--- config.mk ---
export PLATFORM = asap7
export DESIGN_NAME = mem_arb
export DESIGN_NICKNAME = d
export VERILOG_FILES = /design/src/rtl/mem_arb_pkg.sv /design/src/rtl/mem_arb.sv
export SDC_FILE = /design/constraint.sdc
export NUM_CORES = 1
export LEC_CHECK = 0
export ABC_AREA = 1
export BUFFER_PORTS_ARGS = -buffer_cell BUFx4_ASAP7_75t_R
export CAP_MARGIN = 5
export CORE_MARGIN = 1.2
export CORE_UTILIZATION = 40
export CORNER = WC
export DETAILED_ROUTE_END_ITERATION = 10
export HOLD_SLACK_MARGIN = 6.0
export PLACE_DENSITY_LB_ADDON = 0.08
export SLEW_MARGIN = 20
export SYNTH_ARGS = -nofsm -noshare
export SYNTH_HDL_FRONTEND = slang
export SYNTH_SLANG_ARGS = --single-unit
--- constraint.sdc ---
# times in ps, capacitances in fF
create_clock -name clk -period 730 [get_ports clk]
set_input_delay 36.5 -clock clk [delete_from_list [all_inputs] [get_ports clk]]
set_output_delay 36.5 -clock clk [all_outputs]
set_load 2 [all_outputs]
--- src/rtl/mem_arb_pkg.sv ---
// Shared definitions for the CPU/DMA memory arbiter: FSM state encoding,
// the default burst length and the width of the beat counter.
package mem_arb_pkg;

    typedef enum logic [1:0] {
        ST_CPU  = 2'd0,
        ST_DMA  = 2'd1,
        ST_FAIR = 2'd2
    } arb_state_t;

    localparam int unsigned MAX_BURST_DEFAULT = 8;
    localparam int unsigned CNT_W             = 8;

endpackage

--- src/rtl/mem_arb.sv ---
// mem_arb: arbitrates one synchronous memory port between a CPU core and a
// DMA engine. The core is granted the bus by default; DMA takes it only at an
// instruction boundary (sync) and gives it back after MAX_BURST beats or when
// dma_req drops. After each burst the FAIR state lets the core run at least
// one full instruction before the next grant.
//
// Ports:
//   clk, reset              clock, synchronous active-high reset
//   sync                    core opcode-fetch cycle flag
//   cpu_ab/cpu_we/cpu_do    core address / write enable / write data
//   cpu_di, cpu_ce          read data to core, core clock enable
//   dma_req                 DMA level request
//   dma_ab/dma_we/dma_do    DMA address / write enable / write data
//   dma_gnt, dma_ack        bus owned by DMA, beat accepted this cycle
//   dma_di, dma_rvalid      DMA read data, valid one cycle after a read beat
//   mem_ab/mem_we/mem_do    memory port (read data returns next cycle)
//   mem_di                  memory read data
module mem_arb
    import mem_arb_pkg::*;
#(
    parameter int unsigned MAX_BURST = MAX_BURST_DEFAULT
) (
    input  logic        clk,
    input  logic        reset,
    input  logic        sync,
    input  logic [15:0] cpu_ab,
    input  logic        cpu_we,
    input  logic [7:0]  cpu_do,
    output logic [7:0]  cpu_di,
    output logic        cpu_ce,
    input  logic        dma_req,
    input  logic [15:0] dma_ab,
    input  logic        dma_we,
    input  logic [7:0]  dma_do,
    output logic        dma_gnt,
    output logic        dma_ack,
    output logic [7:0]  dma_di,
    output logic        dma_rvalid,
    output logic [15:0] mem_ab,
    output logic        mem_we,
    output logic [7:0]  mem_do,
    input  logic [7:0]  mem_di
);

    localparam logic [CNT_W-1:0] LAST_BEAT = CNT_W'(MAX_BURST - 1);

    arb_state_t       state;
    arb_state_t       state_next;
    logic [CNT_W-1:0] count;
    logic [7:0]       hold_reg;
    logic             resume;
    logic             beat;

    always_comb begin
        beat = (state == ST_DMA) && dma_req;
    end

    // State register
    always_ff @(posedge clk) begin
        if (reset) begin
            state <= ST_CPU;
        end else begin
            state <= state_next;
        end
    end

    // Next-state logic
    always_comb begin
        state_next = state;
        unique case (state)
            ST_CPU: begin
                if (sync && dma_req) begin
                    state_next = ST_DMA;
                end
            end
            ST_DMA: begin
                if (!dma_req || (count == LAST_BEAT)) begin
                    state_next = ST_FAIR;
                end
            end
            ST_FAIR: begin
                if (sync) begin
                    state_next = ST_CPU;
                end
            end
            default: state_next = ST_CPU;
        endcase
    end

    // Output decode and datapath muxes
    always_comb begin
        cpu_ce  = 1'b1;
        dma_gnt = 1'b0;
        dma_ack = 1'b0;
        mem_ab  = cpu_ab;
        mem_we  = cpu_we;
        mem_do  = cpu_do;
        if (state == ST_DMA) begin
            cpu_ce  = 1'b0;
            dma_gnt = 1'b1;
            dma_ack = dma_req;
            mem_ab  = dma_ab;
            mem_we  = dma_we & dma_req;
            mem_do  = dma_do;
        end
        // The core's frozen read and its first enabled cycle see the byte
        // that was in flight when the grant took effect.
        cpu_di = ((state == ST_DMA) || resume) ? hold_reg : mem_di;
        dma_di = mem_di;
    end

    // Beat counter, held core data, resume flag and read-valid pipeline
    always_ff @(posedge clk) begin
        if (reset) begin
            count      <= '0;
            hold_reg   <= '0;
            resume     <= 1'b0;
            dma_rvalid <= 1'b0;
        end else begin
            dma_rvalid <= beat & ~dma_we;
            resume     <= (state == ST_DMA) && (state_next != ST_DMA);
            if ((state != ST_DMA) && (state_next == ST_DMA)) begin
                count <= '0;
            end else if (beat) begin
                count <= count + 1'b1;
            end
            // count is zero only in the first DMA cycle: any cycle without
            // a beat leaves DMA, and every beat advances the counter.
            if ((state == ST_DMA) && (count == '0)) begin
                hold_reg <= mem_di;
            end
        end
    end

endmodule

# Word-level counts from Yosys, hierarchy flattened
# Index checks and enable logic that the tools add are counted.
# word_totals
regBits	20
wordCells	37
in_bits	62
# op_classes
n_eq_ne	6
reduce_logical	11
bitwise	3
n_addsub	1
mux	11
# op_table
op	n
$mux W16	1
$mux W8	2
$add A8 B1 Y8 const B	1
$eq A8 B3 Y1 const B	1
$logic_not A8 Y1	1
$mux W2	3
$pmux W2 S3	1
$logic_and A1 B1 Y1	5
$eq A2 B1 Y1 const B	2
$mux W1	4
$ne A2 B1 Y1 const B	2
$and A1 B1 Y1	2
$eq A2 B2 Y1 const B	1
$logic_not A2 Y1	1
$logic_or A1 B1 Y1	2
$reduce_or A2 Y1	1
$logic_not A1 Y1	1
$not A1 Y1	1

# Longest topological paths before layout
# Gate-level depths: netlist of the first run.
# logic_depth
ltp_word	7
mapped_depth	8

# Least setup slack after synthesis of the first run
# Ideal clock, no wire load.
# synth_path
path_kind	reg2out
startpoint	register state[1]
endpoint	output port cpu_di[5]
stages_incl_launch_ff	9
setup_slack_ps	375.8
n_path_buf	2
t_arrival_ps	317.7
path_cell_list	DFFHQNx1 > BUFx6f > INVx2 > NOR2x2 > INVx3 > NAND2x2 > BUFx4f > NAND2x1 > OA21x2
# synth_between
elab_chain_cells	3
# synth_lines
element	line	text
from (decl)	mem_arb.sv:47	arb_state_t state;
from (signal assigned)	mem_arb.sv:63	state <= state_next;
$eq A2 B1 Y1	mem_arb.sv:108	cpu_di = ((state == ST_DMA) || resume) ? hold_reg : mem_di;
$logic_or A1 B1 Y1	mem_arb.sv:108	
$mux W8	mem_arb.sv:108	
to (decl)	mem_arb.sv:29	output logic [7:0] cpu_di,
# Every way passes these cells.

# Worst setup path after layout of the first run
# layout_path
startpoint	register state[1]
endpoint	output port mem_we
# layout_between
elab_chain_cells	2
# layout_lines
element	line	text
$eq A2 B1 Y1	mem_arb.sv:98	if (state == ST_DMA) begin
$mux W1	mem_arb.sv:98	
to (decl)	mem_arb.sv:40	output logic mem_we,
# Every way passes these cells.

==> key figures, run 1 <==
CTS
  • Worst-path clk slew: 54 ps
  • Post_cts resized: 0
  • Clock root cell: BUFx2
  • CTS Hold Bufs: 3
  • CTS max path bufs: 2
  • Num CTS Buffers: 3
  • Clk Latency, worst-skew pair: 69 ps
  • Clock sink total: 20
  • CTS tree: built
  • Post-CTS Setup Inserts: 0
  • H-tree Lvls: 1

Synthesis
  • Post-synthesis cell type count: 27
  • Yosys warning count: 1
  • Synth Cell Area: 22.3 µm²
  • Sequential share of the synthesized area: 0.261
  • Syn Area/Cell: 0.116 µm²
  • Yosys reg bits: 20
  • Synth Instances: 192
  • Syn Nets: 254

GRT
  • Largest net degree at the start of global routing: 28
  • First-pass GRT wire length: 917 µm
  • GRT overflow: 0
  • Number of global-route vias before repair: 1980
  • Gr usage total: 0.0712

STA
  • Tcrit/Tclk final: 0.675
  • Final TNS setup: 0 ps
  • Worst Max-Slew Pin Slew: 147 ps
  • Max frequency: 2030 MHz
  • Tmin final: 493 ps
  • Slew Viols, Final: 0
  • Setup violators final: 0
  • Clk_skew: 6.09 ps
  • RSZ-0062 raised after global routing: no
  • Final hold viol count: 0
  • Hold slack: 12.8 ps
  • Slew HR: 0.542

Routing
  • Wire length on M3: 264 µm
  • Wl on M2: 183 µm
  • Drt first pass iters: 2
  • Vias per cell: 6.04
  • M4 wire length: 47 µm
  • Vias: 2073
  • Detailed Route WL: 568 µm
  • Drc violations: 0
  • DRT iter0 DRCs: 31
  • ANT nets after route: 0
  • Avg WL per Cell: 1.66 µm

Power and ir drop
  • Peak supply drop: 0.699 mV
  • Leak: 441 nW
  • Power per cell area: 2110 nW/µm²

Finish
  • Non-filler cells in the finished layout: 343
  • Fill count: 322
  • Most frequent cells in the layout: BUFx4 (106), AO21x1 (33), AND3x1 (29), DFFHQNx1 (20), NAND2x1 (15)
  • Final nets: 352
  • Antenna diodes: 0
  • Ratio of cells with drive above 1 in the final layout: 0.478
  • Commonest non-fill, non-tap cell in the layout: BUFx4
  • Area Growth Syn to Fin: 52.0%
  • Finished Core Util: 0.630

Worst setup path
  • Critical Path Source Type: flip-flop
  • CP delay by family, top: buffers and inverters
  • WP data arrival: 456 ps
  • Req. time, crit path: 694 ps
  • Crit Path Category: flip-flop to output port
  • CP max FO: 27
  • CP max stage cell: DFFHQNx1
  • Max incr delay on CP: 96 ps
  • Cell Chain, Critical Path: BUFx2 > NAND3x2 > INVx1 > AO22x1 > BUFx4
  • Worst setup EP type: output port
  • Buf+Inv Stages, Crit Path: 3

Floorplanning
  • Core area: 53.9 µm²
  • Number of core rows: 27
  • IO Count: 107
  • Initial Util: 0.414
  • Die area: 97.5 µm²
  • Height of the die: 9.87 µm
  • Die Wd: 9.87 µm

Place
  • Detailed placement HPWL: 468 µm
  • RD Place Congestion: 0.529
  • IO buf count: 106
  • Inst Count DP: 332

Min path
  • Hold WC Path Type: input port to flip-flop

Flow run
  • MaxCap Viol Count: 0

Run status
  • Status: finished, final reports clean
-- layout make-up --
| class | count | area, µm² | area share |
|---|---|---|---|
| Multi-Input combinational cell | 138 | 14.0 | 0.411 |
| Timing Repair Buffer | 114 | 11.6 | 0.343 |
| Sequential cell | 20 | 5.83 | 0.172 |
| Tap cell | 54 | 1.57 | 0.0464 |
| Inverter | 13 | 0.627 | 0.0185 |
| Clock buffer | 4 | 0.335 | 0.00988 |
-- worst register-to-register path, stage by stage, from the launching register on --
cell and delay, ps:
DFFHQNx1 96, BUFx2 83, NAND3x2 76, NOR2x1 37
NAND2x1 34, OAI21x1 23, AOI21x1 24
-- logic make-up (layout without fill, tap and decap cells) --
logic type             Yosys count  count (layout)  synth area share
and+or+nand+nor                 75              75             0.343
AOI/OAI and AO/OA               63              63             0.282
buffers and inverters           34             131             0.114
DFF                             20              20             0.261
-- where the power goes --
part           total [mW]  switching [mW]  internal [mW]
Sequential         0.0270        0.000541         0.0264
Clock              0.0131         0.00785        0.00525
Combinational      0.0315          0.0123         0.0188
Total              0.0715          0.0206         0.0505
-- Yosys cell counts --
cell type,count,area share
AND2x2,5,0.020
AND3x1,29,0.11
AND4x1,2,0.0091
AO21x1,33,0.13
AO22x1,2,0.012
AOI21x1,13,0.068
BUFx12f,1,0.012
BUFx2,16,0.052
BUFx3,1,0.0039
BUFx4f,1,0.0052
BUFx6f,2,0.013
DFFHQNx1,20,0.26
INVx1,10,0.020
INVx2,2,0.0052
INVx3,1,0.0033
NAND2x1,15,0.059
NAND2x2,1,0.0065
NAND3x1,9,0.065
NAND3x2,1,0.013
NOR2x1,8,0.031
NOR2x2,1,0.0065
NOR3x1,1,0.0072
OA21x2,8,0.037
OAI21x1,7,0.037
OR2x2,1,0.0039
OR3x1,1,0.0039
OR4x1,1,0.0046
-- final timing paths --
kind | endpoint | slack [ps] | startpoint | cells after the start
worst min-delay path | hold_reg[5] | 13 | mem_di[5] | 3
worst min register to register | count[6] | 85 | count[6] | 1
worst max-delay path | mem_we | 237 | state[1] | 5
worst max register to register | count[6] | 336 | state[1] | 6
-- metrics by stage --
step	cell area (µm²)	power (mW)	setup slack [ps]
2_1_floorplan	22.3	0.0440	376
3_3_place_gp	32.9	0.0592	331
3_5_place_dp	32.9	0.0593	325
4_1_cts	33.4	0.0719	234
5_1_grt	34.0	0.0741	214
6_report	34.0	0.0715	237
-- routing by layer --
layer	vias up	part of all wire	global-route usage
M1	846	-	-
M2	994	0.32	0.127
M3	134	0.46	0.147
M4	99	0.083	0.0317
M5	0	0.13	0.0419
M6	0	0	0
M7	-	0	0
Note: power is estimated with default switching activity, not from simulation.
==> run 2, diff against run 1 <==
==> constraint.sdc (replaced) <==
# times in ps, capacitances in fF
create_clock -name clk -period 480 [get_ports clk]
set_input_delay 24 -clock clk [delete_from_list [all_inputs] [get_ports clk]]
set_output_delay 24 -clock clk [all_outputs]
set_load 2 [all_outputs]
==> run 2 against run 1 <==
Compared with the run above: routed wire length up 0.88%; clock power up 37%; via count up 0.72%; sequential power up 52%; global-route usage up 0.099 points; first-iteration DRC count down 3.2%; flip-flop and latch count unchanged; sequential share of layout area down 0.30 points; critical endpoint is now cpu_di[2].
==> key figures, run 2 (synthesis gave the netlist of run 1 again) <==
Run status
  • Status: finished, final reports clean

Floorplanning
  • Initial Util: 0.414 (unchanged)
  • Height of the die: 9.87 µm (unchanged)
  • Number of core rows: 27 (unchanged)
  • Die area: 97.5 µm² (unchanged)
  • IO Count: 107 (unchanged)
  • Die Wd: 9.87 µm (unchanged)
  • Core area: 53.9 µm² (unchanged)

Finish
  • Ratio of cells with drive above 1 in the final layout: 0.497 (+0.0192)
  • Area Growth Syn to Fin: 54.8%
  • Most frequent cells in the layout: BUFx4 (106), AO21x1 (33), AND3x1 (29), BUFx2 (21), DFFHQNx1 (20)
  • Antenna diodes: 0 (unchanged)
  • Commonest non-fill, non-tap cell in the layout: BUFx4
  • Design Area, Final: 34.6 µm² (+1.8%)
  • Final nets: 363 (+3.1%)

Routing
  • DRT iter0 DRCs: 30 (-3.2%)
  • ANT nets after route: 0 (unchanged)
  • Drt first pass iters: 3 (+1)
  • Drc violations: 0 (unchanged)
  • Vias per cell: 5.90 (-2.4%)
  • Vias: 2088 (+0.72%)
  • Avg WL per Cell: 1.62 µm (-2.3%)
  • Detailed Route WL: 573 µm (+0.88%)

CTS
  • Clock sink total: 20 (unchanged)
  • Clock root cell: BUFx2
  • Worst-path clk slew: 55 ps (about the same)
  • CTS max path bufs: 2 (unchanged)
  • Num CTS Buffers: 3 (unchanged)
  • CTS tree: built
  • H-tree Lvls: 1 (unchanged)
  • Clk Latency, worst-skew pair: 69 ps (about the same)

Place
  • Detailed placement HPWL: 469 µm (+0.38%)
  • RD Place Congestion: 0.525 (-0.72%)
  • Post-Place Worst Slack: 88.3 ps (-236 ps)
  • IO buf count: 106 (unchanged)
  • DP Area: 33.2 µm² (+0.89%)

STA
  • Final hold viol count: 0 (unchanged)
  • Worst Max-Slew Pin Slew: 130 ps (-16.2 ps)
  • RSZ-0062 raised after global routing: no
  • Final TNS setup: 0 ps (unchanged)
  • Hold slack: 12.7 ps (-0.134 ps)
  • Max frequency: 2220 MHz
  • Setup violators final: 0 (unchanged)
  • Clk_skew: 6.25 ps (+0.162 ps)
  • PnR worst setup slack: 29.9 ps (-207 ps)
  • Tmin final: 450 ps
  • Slew Viols, Final: 0 (unchanged)
  • Tcrit/Tclk final: 0.938
  • Slew HR: 0.593 (+0.0508)

Power and ir drop
  • Peak supply drop: 1.14 mV (+64%)
  • Total power: 108 µW (+51%)
  • Power per cell area: 3120 nW/µm² (+48%)
  • Leak: 447 nW (+1.4%)

Worst setup path
  • WP data arrival: 426 ps (-30 ps)
  • CP max stage cell: DFFHQNx1
  • Worst setup EP type: output port
  • Req. time, crit path: 456 ps (-237 ps)
  • Max incr delay on CP: 110 ps (+14 ps)
  • Cell Chain, Critical Path: NOR2x2 > INVx4 > NAND2x2 > BUFx6f > NAND2x1 > OA21x2 > BUFx4
  • Crit Path Category: flip-flop to output port
  • CP max FO: 27 (unchanged)
  • Critical Path Source Type: flip-flop

Min path
  • Hold WC Path Type: input port to flip-flop

GRT
  • Number of global-route vias before repair: 2021 (+2.1%)
  • GRT overflow: 0 (unchanged)
  • First-pass GRT wire length: 927 µm (+1.1%)
  • Largest net degree at the start of global routing: 28 (unchanged)
  • Gr usage total: 0.0722 (+0.000993)

Flow run
  • MaxCap Viol Count: 0 (unchanged)
==> run 2: cell count changes in the layout (fill, tap and decap cells not counted), sizes merged <==
cell / before / now
BUF: 118 / 128
INV: 13 / 14
==> run 2: path summary, 6_finish.rpt <==
kind,startpoint,to,slack [ps],cells past startpoint
setup reg to reg,count[2],hold_reg[5],109,6
setup / recovery,state[0],cpu_di[2],30,7
hold reg to reg,count[6],count[6],84,1
hold / removal,dma_we,dma_rvalid,13,4
==> run 2: power by group <==
| part | switching [mW] | internal (mW) |
|---|---|---|
| Clock | 0.0121 | 0.00578 |
| Combinational | 0.0191 | 0.0295 |
| Sequential | 0.000829 | 0.0401 |
| Total | 0.0320 | 0.0754 |
==> run 2: worst max-delay path: cells and delay by family, from the launching register on <==
family,cells,cell delay (ps)
AO/OA/AOI/OAI,1,33
buffers and inverters,3,123
flip-flops,1,110
AND/OR/NAND/NOR,3,85
==> run 2: layer usage <==
layer  wire, µm  share of wire  track usage
M7            0              0            0
M6            0              0            0
M5           76           0.13       0.0457
M4           46          0.080       0.0304
M3          264           0.46        0.148
M2          185           0.32        0.129
==> run 2: layout make-up <==
cell class,count,area (µm²)
fillers,333,19.4
multi-input cells,138,14.0
repair buffers,125,12.3
flip-flops and latches,20,5.83
well taps,54,1.57
inverters,13,0.642
clock buffers,3,0.219
clock inverters,1,0.0729
==> run 2: repair_timing <==
item	4_1_cts	5_1_grt
pin swaps	1	1
hold buffers	13	0
gates resized for setup	0	1
endpoints found under the hold margin	12	0
endpoints found under the setup margin	7	8
setup buffers	0	1
==> run 2: per-stage QoR <==
step                cells  utilization
global route          354        0.641
CTS                   353        0.638
detailed placement    336        0.615
global placement      336        0.615
finish                354        0.641
floorplan             192            -
==> run 3, diff against run 2 <==
--- a/config.mk
+++ b/config.mk
@@ -13,7 +13,7 @@
 export CORNER = WC
 export DETAILED_ROUTE_END_ITERATION = 10
 export HOLD_SLACK_MARGIN = 6.0
-export PLACE_DENSITY_LB_ADDON = 0.08
+export PLACE_DENSITY = 0.8
 export SLEW_MARGIN = 20
 export SYNTH_ARGS = -nofsm -noshare
 export SYNTH_HDL_FRONTEND = slang
==> run 3 against run 2 <==
Compared with the run above: maximum frequency is 1.0% lower; register-to-register slack worse by 9 ps; critical path depth unchanged; critical endpoint unchanged; highest routed layer unchanged; largest power group unchanged; core utilization up 0.16 points; routed wire length grew 1.4%.
==> key figures, run 3 (synthesis gave the netlist of run 1 again) <==
STA
  • Slew HR: 0.588 (-0.00510)
  • Final hold viol count: 0 (unchanged)
  • Tcrit/Tclk final: 0.948 (+0.00991)
  • Hold slack: 10.7 ps (-1.99 ps)
  • Tmin final: 455 ps (+4.76 ps)
  • Clk_skew: 7.07 ps (+0.819 ps)
  • Slew Viols, Final: 0 (unchanged)
  • Worst Max-Slew Pin Slew: 132 ps (+1.63 ps)
  • Max frequency: 2200 MHz (-1.0%)
  • PnR worst setup slack: 25.1 ps (-4.76 ps)
  • Final TNS setup: 0 ps (unchanged)
  • Setup violators final: 0 (unchanged)
  • RSZ-0062 raised after global routing: no

CTS
  • Num CTS Buffers: 3 (unchanged)
  • H-tree Lvls: 1 (unchanged)
  • CTS max path bufs: 2 (unchanged)
  • Worst-path clk slew: 58 ps (+3 ps)
  • Clock root cell: BUFx2
  • Clk Latency, worst-skew pair: 70 ps (about the same)
  • Clock sink total: 20 (unchanged)
  • CTS tree: built

Finish
  • Ratio of cells with drive above 1 in the final layout: 0.498 (+0.00167)
  • Area of the multi-input gates: 14.0 µm² (unchanged)
  • Design Area, Final: 34.7 µm² (+0.25%)
  • Final nets: 364 (+0.28%)
  • Most frequent cells in the layout: BUFx4 (106), AO21x1 (33), AND3x1 (29), BUFx2 (21), DFFHQNx1 (20)
  • Reg area: 5.83 µm² (unchanged)
  • Finished Core Util: 0.643 (+0.00162)
  • Fill count: 308 (-7.5%)
  • Area Growth Syn to Fin: 55.2%
  • Non-filler cells in the finished layout: 355 (+0.28%)
  • Commonest non-fill, non-tap cell in the layout: BUFx4
  • Antenna diodes: 0 (unchanged)

Worst setup path
  • Buf+Inv Stages, Crit Path: 3 (unchanged)
  • WP data arrival: 431 ps (+5 ps)
  • Crit Path Category: flip-flop to output port
  • Critical Path Source Type: flip-flop
  • Worst setup EP type: output port
  • CP max stage cell: DFFHQNx1
  • Cell Chain, Critical Path: NOR2x2 > INVx4 > NAND2x2 > BUFx3 > NAND2x1 > OA21x2 > BUFx4
  • CP delay by family, top: buffers and inverters
  • Req. time, crit path: 456 ps (about the same)
  • Max incr delay on CP: 112 ps (+2 ps)
  • CP max FO: 27 (unchanged)

Floorplanning
  • Die Wd: 9.87 µm (unchanged)
  • IO Count: 107 (unchanged)
  • Die area: 97.5 µm² (unchanged)
  • Number of core rows: 27 (unchanged)
  • Initial Util: 0.414 (unchanged)
  • Height of the die: 9.87 µm (unchanged)
  • Core area: 53.9 µm² (unchanged)

GRT
  • Largest net degree at the start of global routing: 28 (unchanged)
  • GRT overflow: 0 (unchanged)
  • Number of global-route vias before repair: 2035 (+0.69%)
  • First-pass GRT wire length: 939 µm (+1.3%)
  • Gr usage total: 0.0721 (-0.000108)

Power and ir drop
  • Leak: 449 nW (+0.55%)
  • Total power: 109 µW (+0.62%)
  • Power per cell area: 3130 nW/µm² (+0.37%)
  • Peak supply drop: 0.992 mV (-13%)

Routing
  • Drc violations: 0 (unchanged)
  • Detailed Route WL: 581 µm (+1.4%)
  • Avg WL per Cell: 1.64 µm (+1.1%)
  • ANT nets after route: 0 (unchanged)
  • DRT iter0 DRCs: 26 (-13%)
  • Drt first pass iters: 4 (+1)
  • Vias per cell: 6.00 (+1.7%)
  • Vias: 2129 (+2.0%)

Place
  • DP Area: 33.1 µm² (-0.22%)
  • RD Place Congestion: 0.518 (-1.3%)
  • Detailed placement HPWL: 466 µm (-0.77%)
  • Post-Place Worst Slack: 66.4 ps (-21.9 ps)
  • IO buf count: 106 (unchanged)
  • Inst Count DP: 335 (-0.30%)

Min path
  • Hold WC Path Type: input port to flip-flop

Run status
  • Status: finished, final reports clean

Flow run
  • MaxCap Viol Count: 0 (unchanged)
run 3: what timing repair did:
action,CTS,global route
setup buffers,3,0
setup endpoints to repair,8,7
pin swaps,1,0
hold buffers,13,0
endpoints found under the hold margin,12,0
resized for setup,0,1
run 3: layout make-up:
| class | instances | area share |
|---|---|---|
| Multi-Input combinational cell | 138 | 0.403 |
| Timing Repair Buffer | 126 | 0.357 |
| Clock buffer | 3 | 0.00631 |
| Inverter | 13 | 0.0185 |
| Sequential cell | 20 | 0.168 |
| Clock inverter | 1 | 0.00210 |
| Tap cell | 54 | 0.0454 |
run 3: worst paths after layout:
check | cells past startpoint | slack, ps | from | end
max | 7 | 25 | state[0] | cpu_di[2]
min | 4 | 11 | dma_we | dma_rvalid
max reg2reg | 6 | 100 | state[0] | hold_reg[7]
min reg2reg | 1 | 84 | count[6] | count[6]
run 3: power by group:
part | internal [mW] | leakage [nW] | total, mW | switching, mW
combinational | 0.0297 | 394 | 0.0492 | 0.0191
sequential | 0.0401 | 51.2 | 0.0410 | 0.000847
clock | 0.00580 | 3.89 | 0.0183 | 0.0125
run 3: metal layers:
layer | share of wire | vias to the layer above | track usage | wire length [µm]
M1 | - | 870 | - | -
M2 | 0.35 | 1051 | 0.149 | 206
M3 | 0.44 | 139 | 0.138 | 255
M4 | 0.096 | 69 | 0.0280 | 56
M5 | 0.11 | 0 | 0.0380 | 62
M6 | 0 | 0 | 0 | 0
M7 | 0 | - | 0 | 0
run 3: tightest hold or removal path, cell delays in order:
cell and delay [ps]:
BUFx2 19, BUFx4 31, INVx1 10, AND2x2 28
